`config.mk`:
```
export PLATFORM = ihp-sg13g2
export DESIGN_NAME = fixed_point_iterative_divider
export DESIGN_NICKNAME = d
export VERILOG_FILES = /design/src/rtl/fixed_point_iterative_divider.sv
export SDC_FILE = /design/constraint.sdc
export NUM_CORES = 1
export LEC_CHECK = 0
export ABC_CLOCK_PERIOD_IN_PS = 2100
export BUFFER_PORTS_ARGS = -buffer_cell sg13g2_buf_2
export CORE_MARGIN = 20
export CORE_UTILIZATION = 40
export DETAILED_ROUTE_END_ITERATION = 10
export HOLD_SLACK_MARGIN = 0.02
export RECOVER_POWER = 100
export SLEW_MARGIN = 5
export SYNTH_ARGS = -nofsm -noshare
export SYNTH_HDL_FRONTEND = slang
export SYNTH_SLANG_ARGS = --single-unit
```
`constraint.sdc`:
```
create_clock -name clk -period 2.1 [get_ports clk]
set_input_delay 0 -clock clk [delete_from_list [all_inputs] [get_ports clk]]
set_output_delay 0 -clock clk [all_outputs]
set_load 0.005 [all_outputs]
```
`src/rtl/fixed_point_iterative_divider.sv`:
```
// Restoring fixed-point divider, c = (a << d) / b, one quotient bit per clock, recv/send valid-ready streams.
// Define FXDIV_SIGN_EN for two's-complement operands (magnitude divide plus sign fix-up).
module fixed_point_iterative_divider #(
  parameter int n = 32,
  parameter int d = 16
) (
  input  logic         clk,
  input  logic         reset,
  output logic         recv_rdy,
  input  logic         recv_val,
  input  logic [n-1:0] a,
  input  logic [n-1:0] b,
  input  logic         send_rdy,
  output logic         send_val,
  output logic [n-1:0] c
);

  localparam int W  = n + d;
  localparam int CW = $clog2(n + d + 1);
  localparam logic [CW-1:0] LAST_STEP = CW'(W - 1);

  typedef enum logic [1:0] {
    IDLE = 2'd0,
    CALC = 2'd1,
    DONE = 2'd2
  } state_t;

  state_t         state, state_nxt;
  logic [n-1:0]   divisor;
  logic [W-1:0]   dividend;
  logic [n-1:0]   remainder;
  logic [n-1:0]   quotient;
  logic [CW-1:0]  count;
  logic           accept;

  logic [n-1:0]   a_mag, b_mag;
  logic [n:0]     rem_shift;
  logic [n-1:0]   rem_sub;
  logic           ge;

`ifdef FXDIV_SIGN_EN
  logic neg_q, a_neg, b_zero;
  assign a_mag = a[n-1] ? -a : a;
  assign b_mag = b[n-1] ? -b : b;
`else
  assign a_mag = a;
  assign b_mag = b;
`endif

  // NOTE: every signal written in always_comb gets a default first so no path leaves it unassigned (no latch).
  always_comb begin
    state_nxt = state;
    recv_rdy  = 1'b0;
    send_val  = 1'b0;
    case (state)
      CALC: if (count == LAST_STEP) state_nxt = DONE;
      DONE: begin
        send_val = 1'b1;
        if (send_rdy) state_nxt = IDLE;
      end
      default: begin  // IDLE, and the unreachable code 3 behaves as IDLE
        recv_rdy = 1'b1;
        if (recv_val) state_nxt = CALC;
      end
    endcase
  end

  assign accept = recv_val && recv_rdy;

  // Remainder stays below the divisor, so the shifted value needs only one extra bit.
  assign rem_shift = {remainder, dividend[W-1]};
  assign ge        = rem_shift >= {1'b0, divisor};
  assign rem_sub   = rem_shift[n-1:0] - divisor;

  // NOTE: state is updated with non-blocking assignments so every register samples pre-edge values.
  always_ff @(posedge clk or negedge reset) begin
    if (!reset) state <= IDLE;
    else        state <= state_nxt;
  end

  // NOTE: the datapath is a handful of flops, not a memory, so it is cleared by reset to keep c = 0 observable.
  always_ff @(posedge clk or negedge reset) begin
    if (!reset) begin
      divisor   <= '0;
      dividend  <= '0;
      remainder <= '0;
      quotient  <= '0;
      count     <= '0;
`ifdef FXDIV_SIGN_EN
      neg_q     <= 1'b0;
      a_neg     <= 1'b0;
      b_zero    <= 1'b0;
`endif
    end else if (state == CALC) begin
      remainder <= ge ? rem_sub : rem_shift[n-1:0];
      dividend  <= {dividend[W-2:0], 1'b0};
      // Quotient bits above n-1 are discarded by the result rule, so they are never stored.
      quotient  <= {quotient[n-2:0], ge};
      count     <= count + CW'(1);
    end else if (accept) begin
      divisor   <= b_mag;
      dividend  <= W'(a_mag) << d;
      remainder <= '0;
      quotient  <= '0;
      count     <= '0;
`ifdef FXDIV_SIGN_EN
      neg_q     <= a[n-1] ^ b[n-1];
      a_neg     <= a[n-1];
      b_zero    <= (b == '0);
`endif
    end
  end

  always_comb begin
    c = '0;
    if (state == DONE) begin
`ifdef FXDIV_SIGN_EN
      if (b_zero)     c = a_neg ? {1'b1, {(n-1){1'b0}}} : {1'b0, {(n-1){1'b1}}};
      else if (neg_q) c = -quotient;
      else            c = quotient;
`else
      c = quotient;
`endif
    end
  end

endmodule
```
==> results of run 1 <==
[state kept, by name, indices dropped and copies added (netlist names)]
name and flops:
divisor 32, quotient 32, remainder 32, count 6, state 2, dividend 32
[synthesized netlist by cell type, drive strengths merged, types with 10 or more instances]
library cell  instances  area share (%)
o21ai               100             6.2
dfrbpq              136              45
a22oi                10            0.74
mux2                 34             4.2
xnor2                51             5.0
buf                  81             5.0
nand2b               24             1.5
inv                  64             2.4
a21oi                36             2.3
nor2                145             7.7
nor3                 84             5.2
nand2                49             2.4
nor2b                35             2.2
nand3                58             3.6
xor2                 13             1.3
[final timing paths]
path                       slack, ns                         to  depth (start not counted)
hold / removal                  0.19    divisor[21]$_DFFE_PN0P_                          3
min in group asynchronous       0.31    divisor[25]$_DFFE_PN0P_                          2
max in group asynchronous       0.99     divisor[9]$_DFFE_PN0P_                          5
setup reg to reg                0.05  remainder[16]$_DFFE_PN0P_                         15
hold reg to reg                 0.29   dividend[16]$_DFFE_PN0P_                          2
setup / recovery                0.05  remainder[16]$_DFFE_PN0P_                         15
[kinds of logic after synthesis]
logic type                synth area share (%)
and+or+nand+nor                           26.3
xor gates and xnor gates                  6.32
muxes                                     4.20
DFF                                       45.3
AOI/OAI and AO/OA                         10.5
buffers and inverters                     7.35
[worst reg2reg max path, stage by stage, from the launching register on]
cell and delay (ns):
dfrbpq_2 0.21, buf_8 0.08, nand2b_1 0.04, nand3_1 0.14, nand3b_1 0.19, nand2b_2 0.14, o21ai_1 0.15, or4_1 0.14
a22oi_1 0.11, o21ai_1 0.11, nand3_1 0.16, buf_8 0.13, buf_4 0.10, nor2_2 0.06, xnor2_1 0.07, o21ai_1 0.09
[stage by stage]
stage          setup slack, ns  setup TNS [ns]  cell area, um2  std cells  utilization [%]
3_5_place_dp          0.000634               0           15900       1129             45.0
6_report                0.0476               0           18800       1274             53.1
3_3_place_gp            0.0189               0           15900       1129             45.0
5_1_grt                 -0.108           -2.57           18800       1274             53.1
2_1_floorplan            0.154               0           14700        977                -
4_1_cts                 0.0159               0           18600       1253             52.4
[final cells by class]
| class | instances | area [um2] | share of cell area, % |
|---|---|---|---|
| inverters | 64 | 350 | 1.86 |
| multi-input cells | 696 | 7010 | 37.3 |
| flip-flops and latches | 136 | 6670 | 35.5 |
| clock buffers | 49 | 1500 | 8.00 |
| clock inverters | 8 | 43.5 | 0.232 |
| repair buffers | 321 | 3230 | 17.2 |
[per-layer routing]
layer   up-vias  track usage, %  routed length [um]
Metal1     3969               -                   -
Metal2     3294            18.0               16100
Metal3      117            11.4               12500
Metal4        0          0.0972                 684
Metal5        -               0                   0
[what timing repair did]
| action | CTS | global route |
|---|---|---|
| pin swaps | 0 | 33 |
| hold buffers | 67 | 0 |
| resized for setup | 1 | 24 |
| setup buffers | 0 | 21 |
| setup endpoints to repair | 2 | 32 |
| hold endpoints to repair | 70 | 0 |
==> metrics.cfg, run 1 <==
[logic_synthesis]
syn-num-nets = 1045
ys_types = 35
yosysSeqAreaShare_pct = 45.3
syn_area_per_cell_um2 = 15.0
netlist_instances = 977
yosys_warnings = 1
yosys_most_used_dff = dfrbpq_1
syn_area_um2 = 14700
ys_ff_latch = 136

[cells_and_area]
mostFrequentLayoutCell = buf_1
syn2layout_area_growth_pct = 28.0
nNetsFinal = 1336
diodes = 0
fillCellCount = 1988
mostFrequentLayoutCells = buf_1, dfrbpq_1, nor2_1, o21ai_1, buf_2
drive_gt1_share_pct = 14.8

[clocking]
clk_pin_slew_ns = 0.03
cts-htree-levels = 5
clk_path_buf_depth = 3
tritoncts = done
numCtsBuffers = 49
clkLatencyLatePin_ns = 0.37
clock_sinks = 136
cts-root-buf = buf_8

[critical_path]
path_class = register to register
cp_common_cell = o21ai_1
cp_slowest_cell = dfrbpq_2
cp.arrival_ns = 2.29
critPathMaxStageDelay_ns = 0.21
worstPathRequired_ns = 2.34
cp_top_family = simple AND/OR/NAND/NOR gates
critPathLaunch = divisor[7]$_DFFE_PN0P_
path_buf_inv = 3
worstPathCellList = buf_8 > nand2b_1 > nand3_1 > nand3b_1 > nand2b_2 > o21ai_1 > or4_1 > a22oi_1 > o21ai_1 > nand3_1 > buf_8 > buf_4 > nor2_2 > xnor2_1 > o21ai_1
worstPathMaxFanout = 8
worstReg2RegStart = divisor[7]$_DFFE_PN0P_
worstSetupEndpointType = register
worstSetupStartpointType = register

[drt]
wirelength_um = 29200
routedWlPerCell_um = 23.0
drc = 0
first_iter_violations = 367
viasPerCell = 5.79
drtAntennaViolNets = 0
vias = 7380
first_pass_iters = 4

[die]
die_x_um = 232
dieArea_um2 = 53700
ioPinCount = 102
taps = 0
fp.dieH_um = 232
row_count = 49
core_um2 = 35400
initial_core_util_pct = 41.5

[placed_design]
dp_hpwl_um = 21900
place.gp.congestion = 0.532
portBuffers = 101

[global_route]
grt_use_total_pct = 7.20
grt_max_degree = 17
antenna_found_initial = 0
grt-ovfl-total = 0
grt_pass1_vias = 7581
grt_pass1_wl_um = 46600

[outcome]
status = finished with violations
violations = max-fanout violations

[sta]
fmax_ghz = 0.487
slew_headroom_pct = 86.6
rsz0062_at_grt = yes
worst_hold_slack_ns = 0.185
hold_violations = 0
worstMarginPinSlew_ns = 0.336
period_minus_slack_ns = 2.05
clock_skew_ns = 0.00848
drv_fanout = 1
finalMaxSlewViolations = 0
setup_viol = 0
post-route-period-util_pct = 97.7

[hold_path]
holdCritPathClass = primary input to register
hp-start = b[21]

[job]
maxCapViolCount = 0

Power of run 1 is not shown: default switching activity piles up to over one toggle a cycle in this logic, so the estimate is an artifact.
==> run 2, diff against run 1 <==
--- a/config.mk
+++ b/config.mk
@@ -8,10 +8,10 @@
 export ABC_CLOCK_PERIOD_IN_PS = 2100
 export BUFFER_PORTS_ARGS = -buffer_cell sg13g2_buf_2
 export CORE_MARGIN = 20
-export CORE_UTILIZATION = 40
+export CORE_UTILIZATION = 56
 export DETAILED_ROUTE_END_ITERATION = 10
 export HOLD_SLACK_MARGIN = 0.02
-export RECOVER_POWER = 100
+export PLACE_DENSITY = 0.79
 export SLEW_MARGIN = 5
 export SYNTH_ARGS = -nofsm -noshare
 export SYNTH_HDL_FRONTEND = slang
==> run 2 against run 1 <==
- the run ends with max-fanout violations, negative setup slack unresolved
- non-clock buffer count up 18
- critical path depth up 11
- setup slack got worse by 0.17 ns
- routed wire length up 8.1%
- final cell count is 1.4% higher
- clock skew is 0.0012 ns higher
- worst hold slack got worse by 0.0044 ns
- via count up 6.4%
==> metrics.cfg, run 2 (same netlist as run 1, synthesis figures left out) <==
[die]
taps = 0  ; unchanged
fp.dieH_um = 202  ; -13%
core_um2 = 25700  ; -27%
ioPinCount = 102  ; unchanged
initial_core_util_pct = 57.2  ; +16 points
dieArea_um2 = 40800  ; -24%
row_count = 42  ; -14%
die_x_um = 202  ; -13%

[critical_path]
cp_slowest_cell = dfrbpq_2
critPathMaxStageDelay_ns = 0.21  ; about the same
cp_common_cell = buf_1
worstSetupEndpointType = register
r2r_cells = 26  ; +11
r2r_end = remainder[13]$_DFFE_PN0P_
rrSetupSlack_ns = -0.12  ; -0.17 ns
worstPathMaxFanout = 5  ; -3
cp.arrival_ns = 2.46  ; +0.17 ns
critPathLaunch = remainder[13]$_DFFE_PN0P_
worstPathRequired_ns = 2.34  ; about the same
worstReg2RegStart = remainder[13]$_DFFE_PN0P_
path_class = register to register
worstSetupStartpointType = register

[global_route]
antenna_found_initial = 0  ; unchanged
grt_pass1_wl_um = 47800  ; +2.6%
grt_pass1_vias = 7562  ; -0.25%
grt-ovfl-total = 0  ; unchanged
grt_use_total_pct = 9.70  ; +2.5 points
grt_max_degree = 17  ; unchanged

[drt]
viasPerCell = 6.08  ; +4.9%
first_iter_violations = 530  ; +44%
first_pass_iters = 5  ; +1
wirelength_um = 31600  ; +8.1%
vias = 7849  ; +6.4%
drtAntennaViolNets = 0  ; unchanged
drc = 0  ; unchanged
routedWlPerCell_um = 24.5  ; +6.6%

[sta]
worstMarginPinSlew_ns = 0.366  ; +0.0301 ns
rsz0062_at_grt = yes
fin_ws_ns = -0.121  ; -0.168 ns
hold_violations = 0  ; unchanged
finalMaxSlewViolations = 0  ; unchanged
slew_headroom_pct = 85.4  ; -1.2 points
setup_viol = 1  ; +1
drv_fanout = 1  ; unchanged
period_minus_slack_ns = 2.22  ; +0.168 ns
clock_skew_ns = 0.00966  ; +0.00118 ns
post-route-period-util_pct = 106  ; +8.0 points
worst_hold_slack_ns = 0.181  ; -0.00437 ns
fmax_ghz = 0.450  ; -7.6%

[clocking]
clkLatencyLatePin_ns = 0.37  ; about the same
clk_path_buf_depth = 3  ; unchanged
numCtsBuffers = 49  ; unchanged
tritoncts = done
clock_sinks = 136  ; unchanged
clk_pin_slew_ns = 0.03  ; about the same
cts-htree-levels = 5  ; unchanged
cts-root-buf = buf_8

[placed_design]
dp_hpwl_um = 20900  ; -4.4%
portBuffers = 101  ; unchanged
place.gp.congestion = 0.544  ; +2.3%

[cells_and_area]
syn2layout_area_growth_pct = 29.7
fillCellCount = 1067  ; -46%
mostFrequentLayoutCell = buf_1
drive_gt1_share_pct = 17.3  ; +2.6 points
mostFrequentLayoutCells = buf_1, nor2_1, dfrbpq_1, buf_2, o21ai_1
diodes = 0  ; unchanged
nNetsFinal = 1354  ; +1.3%

[outcome]
violations = max-fanout violations, negative setup slack
status = finished with violations

[job]
maxCapViolCount = 0  ; unchanged

[hold_path]
holdPathStages = 4  ; +1
hp-start = a[0]
min_to = dividend[16]$_DFFE_PN0P_
holdCritPathClass = primary input to register

run 2: worst max-delay path, delay by kind of cell, from the launching register on:
| kind | cells | cell delay [ns] |
|---|---|---|
| compound gates | 1 | 0.05 |
| buf+inv | 24 | 1.74 |
| flops | 1 | 0.21 |
| simple gates | 1 | 0.05 |
run 2: repair_timing:
action | in CTS | in global routing
hold buffers | 67 | 0
resized for setup | 5 | 40
setup buffers | 3 | 53
pin swaps | 5 | 34
hold endpoints to repair | 70 | 0
setup endpoints to repair | 23 | 32
run 2: routing by layer:
layer | vias up | wire length (um) | global-route usage, %
Metal5 | - | 30 | 0
Metal4 | 2 | 1890 | 0.355
Metal3 | 279 | 12700 | 14.1
Metal2 | 3577 | 17000 | 25.7
Metal1 | 3991 | - | -
run 2: per-stage QoR:
| stage | setup slack (ns) | utilization (%) | area, um2 | setup TNS (ns) | std cells |
|---|---|---|---|---|---|
| 4_1_cts | 0.00202 | 71.8 | 18400 | 0 | 1241 |
| 5_1_grt | -0.205 | 74.2 | 19100 | -1.56 | 1292 |
| 3_3_place_gp | 0.0112 | 61.3 | 15700 | 0 | 1114 |
| 3_5_place_dp | -0.0758 | 61.3 | 15700 | -0.617 | 1114 |
| 2_1_floorplan | 0.154 | - | 14700 | 0 | 977 |
| 6_report | -0.121 | 74.2 | 19100 | -0.121 | 1292 |
run 2: worst max-delay path by stage:
stage,cells past startpoint,slack (ns),to
3_3_place_gp,13,0.01,remainder[29]$_DFFE_PN0P_
4_1_cts,14,0.002,remainder[17]$_DFFE_PN0P_
2_1_floorplan,16,0.15,remainder[23]$_DFFE_PN0P_
6_report,26,-0.12,remainder[13]$_DFFE_PN0P_
3_5_place_dp,13,-0.08,remainder[29]$_DFFE_PN0P_
5_1_grt,26,-0.20,remainder[13]$_DFFE_PN0P_
run 2: final cells by class:
cell class	count	area [um2]	share of cell area, %
Multi-Input combinational cell	696	7030	36.9
Timing Repair Buffer	339	3450	18.1
Inverter	64	348	1.83
Sequential cell	136	6690	35.1
Clock inverter	8	43.5	0.228
Clock buffer	49	1500	7.89
Power of run 2 is left out for the same reason.
==> run 3, diff against run 2 <==
--- a/config.mk
+++ b/config.mk
@@ -12,6 +12,7 @@
 export DETAILED_ROUTE_END_ITERATION = 10
 export HOLD_SLACK_MARGIN = 0.02
 export PLACE_DENSITY = 0.79
+export SETUP_SLACK_MARGIN = 0.02
 export SLEW_MARGIN = 5
 export SYNTH_ARGS = -nofsm -noshare
 export SYNTH_HDL_FRONTEND = slang
==> run 3 against run 2 <==
- the run still ends with max-fanout violations, negative setup slack unresolved
- register-to-register slack improved by 0.04 ns
- count of clock-buffer cells in the layout did not move
- via count shrank 0.69%
- maximum frequency grew 1.6%
- die area unchanged
- first-iteration DRC count shrank 11%
- sequential share of layout area increased by 0.14 points
- worst hold slack barely moved
- routed wire length decreased by 2.2%
- core utilization shrank 0.35 points
- global-route usage unchanged
- critical path depth unchanged
==> metrics.cfg, run 3 (same netlist as run 1, synthesis figures left out) <==
[placed_design]
portBuffers = 101  ; unchanged
placed_area_um2 = 15700  ; unchanged
dp_hpwl_um = 20900  ; unchanged
place.gp.congestion = 0.544  ; unchanged

[die]
die_x_um = 202  ; unchanged
row_count = 42  ; unchanged
fp.dieH_um = 202  ; unchanged
taps = 0  ; unchanged
dieArea_um2 = 40800  ; unchanged
ioPinCount = 102  ; unchanged
initial_core_util_pct = 57.2  ; unchanged
core_um2 = 25700  ; unchanged

[global_route]
grt-ovfl-total = 0  ; unchanged
antenna_found_initial = 0  ; unchanged
grt_pass1_vias = 7575  ; +0.17%
grt_max_degree = 17  ; unchanged
grt_pass1_wl_um = 47800  ; about the same
grt_use_total_pct = 9.70  ; unchanged

[sta]
rsz0062_at_grt = yes
worstMarginPinSlew_ns = 0.352  ; -0.0144 ns
slew_headroom_pct = 86.0  ; +0.58 points
hold_violations = 0  ; unchanged
setup-tns-final_ns = -0.0848  ; +0.0360 ns
fin_ws_ns = -0.0848  ; +0.0360 ns
period_minus_slack_ns = 2.18  ; -0.0360 ns
drv_fanout = 1  ; unchanged
setup_viol = 1  ; unchanged
fmax_ghz = 0.458  ; +1.6%
finalMaxSlewViolations = 0  ; unchanged
post-route-period-util_pct = 104  ; -1.7 points
clock_skew_ns = 0.0104  ; +0.000733 ns

[drt]
wirelength_metal2_um = 16600  ; -2.7%
viasPerCell = 6.06  ; -0.30%
dr_wl_metal3_um = 12500  ; -1.1%
first_iter_violations = 470  ; -11%
vias = 7795  ; -0.69%
first_pass_iters = 5  ; unchanged
wirelength_um = 30900  ; -2.2%
routedWlPerCell_um = 24.0  ; -1.8%
drtAntennaViolNets = 0  ; unchanged
highest_layer = Metal5
route.metal4.wl_um = 1750  ; -7.3%
drc = 0  ; unchanged

[clocking]
cts-htree-levels = 5  ; unchanged
clk_path_buf_depth = 3  ; unchanged
clk_pin_slew_ns = 0.03  ; about the same
clock_sinks = 136  ; unchanged
numCtsBuffers = 49  ; unchanged
cts-root-buf = buf_8
clkLatencyLatePin_ns = 0.37  ; about the same
tritoncts = done

[hold_path]
holdPathStages = 4  ; unchanged
hp-start = a[0]
min_to = dividend[16]$_DFFE_PN0P_
holdCritPathClass = primary input to register

[critical_path]
r2r_cells = 26  ; unchanged
rrSetupSlack_ns = -0.08  ; +0.04 ns
r2r_end = remainder[13]$_DFFE_PN0P_
path_class = register to register
cp.arrival_ns = 2.42  ; -0.04 ns
cp_common_cell = buf_1
worstSetupStartpointType = register
worstSetupEndpointType = register
worstPathRequired_ns = 2.34  ; about the same
worstPathMaxFanout = 6  ; +1
worstReg2RegStart = remainder[13]$_DFFE_PN0P_
cp_slowest_cell = dfrbpq_2
critPathMaxStageDelay_ns = 0.21  ; about the same

[cells_and_area]
diodes = 0  ; unchanged
mostFrequentLayoutCell = buf_1
nNetsFinal = 1349  ; -0.37%
mostFrequentLayoutCells = buf_1, dfrbpq_1, nor2_1, buf_2, o21ai_1
drive_gt1_share_pct = 16.9  ; -0.40 points
fin_area_um2 = 19000  ; -0.48%
fillCellCount = 1081  ; +1.3%
syn2layout_area_growth_pct = 29.1

[job]
maxCapViolCount = 0  ; unchanged

[outcome]
status = finished with violations
violations = max-fanout violations, negative setup slack

[run 3: stage by stage]
step | utilization, % | hold slack (ns) | cells | setup WS [ns]
floorplan | - | 0.0970 | 977 | 0.154
CTS | 71.9 | 0.156 | 1245 | 0.0211
finish | 73.9 | 0.180 | 1287 | -0.0848
global placement | 61.3 | 0.174 | 1114 | 0.0112
detailed placement | 61.3 | 0.178 | 1114 | -0.0758
global route | 73.9 | 0.144 | 1287 | -0.232
[run 3: timing repair]
action	in CTS	in global routing
endpoints found under the setup margin	26	32
resized for setup	7	30
hold endpoints to repair	70	0
setup buffers	7	44
pin swaps	8	35
hold buffers	67	0
[run 3: worst max path at each step]
| stage | from | to | slack [ns] | depth (start not counted) |
|---|---|---|---|---|
| finish | remainder[13]$_DFFE_PN0P_ | remainder[13]$_DFFE_PN0P_ | -0.08 | 26 |
| floorplan | divisor[15]$_DFFE_PN0P_ | remainder[23]$_DFFE_PN0P_ | 0.15 | 16 |
| CTS | divisor[17]$_DFFE_PN0P_ | remainder[9]$_DFFE_PN0P_ | 0.02 | 14 |
| global placement | divisor[17]$_DFFE_PN0P_ | remainder[29]$_DFFE_PN0P_ | 0.01 | 13 |
| detailed placement | remainder[13]$_DFFE_PN0P_ | remainder[29]$_DFFE_PN0P_ | -0.08 | 13 |
| global route | remainder[13]$_DFFE_PN0P_ | remainder[13]$_DFFE_PN0P_ | -0.23 | 26 |
[run 3: final cells by class]
cell class,count,area (um2),area share [%]
Inverter,64,348,1.84
Clock inverter,8,43.5,0.230
Clock buffer,49,1500,7.93
Timing Repair Buffer,334,3380,17.8
Sequential cell,136,6680,35.2
Multi-Input combinational cell,696,7010,37.0
[run 3: critical path, delay by kind of cell, from the launching register on]
kind | cells | cell delay [ns]
buffers and inverters | 24 | 1.73
flip-flops | 1 | 0.21
AO/OA/AOI/OAI | 1 | 0.05
AND/OR/NAND/NOR | 1 | 0.05
[run 3: layer usage]
metal	GRT usage [%]	vias up
Metal1	-	3982
Metal2	25.7	3549
Metal3	14.1	259
Metal5	0	-
Metal4	0.377	5
Power of run 3 is left out for the same reason.
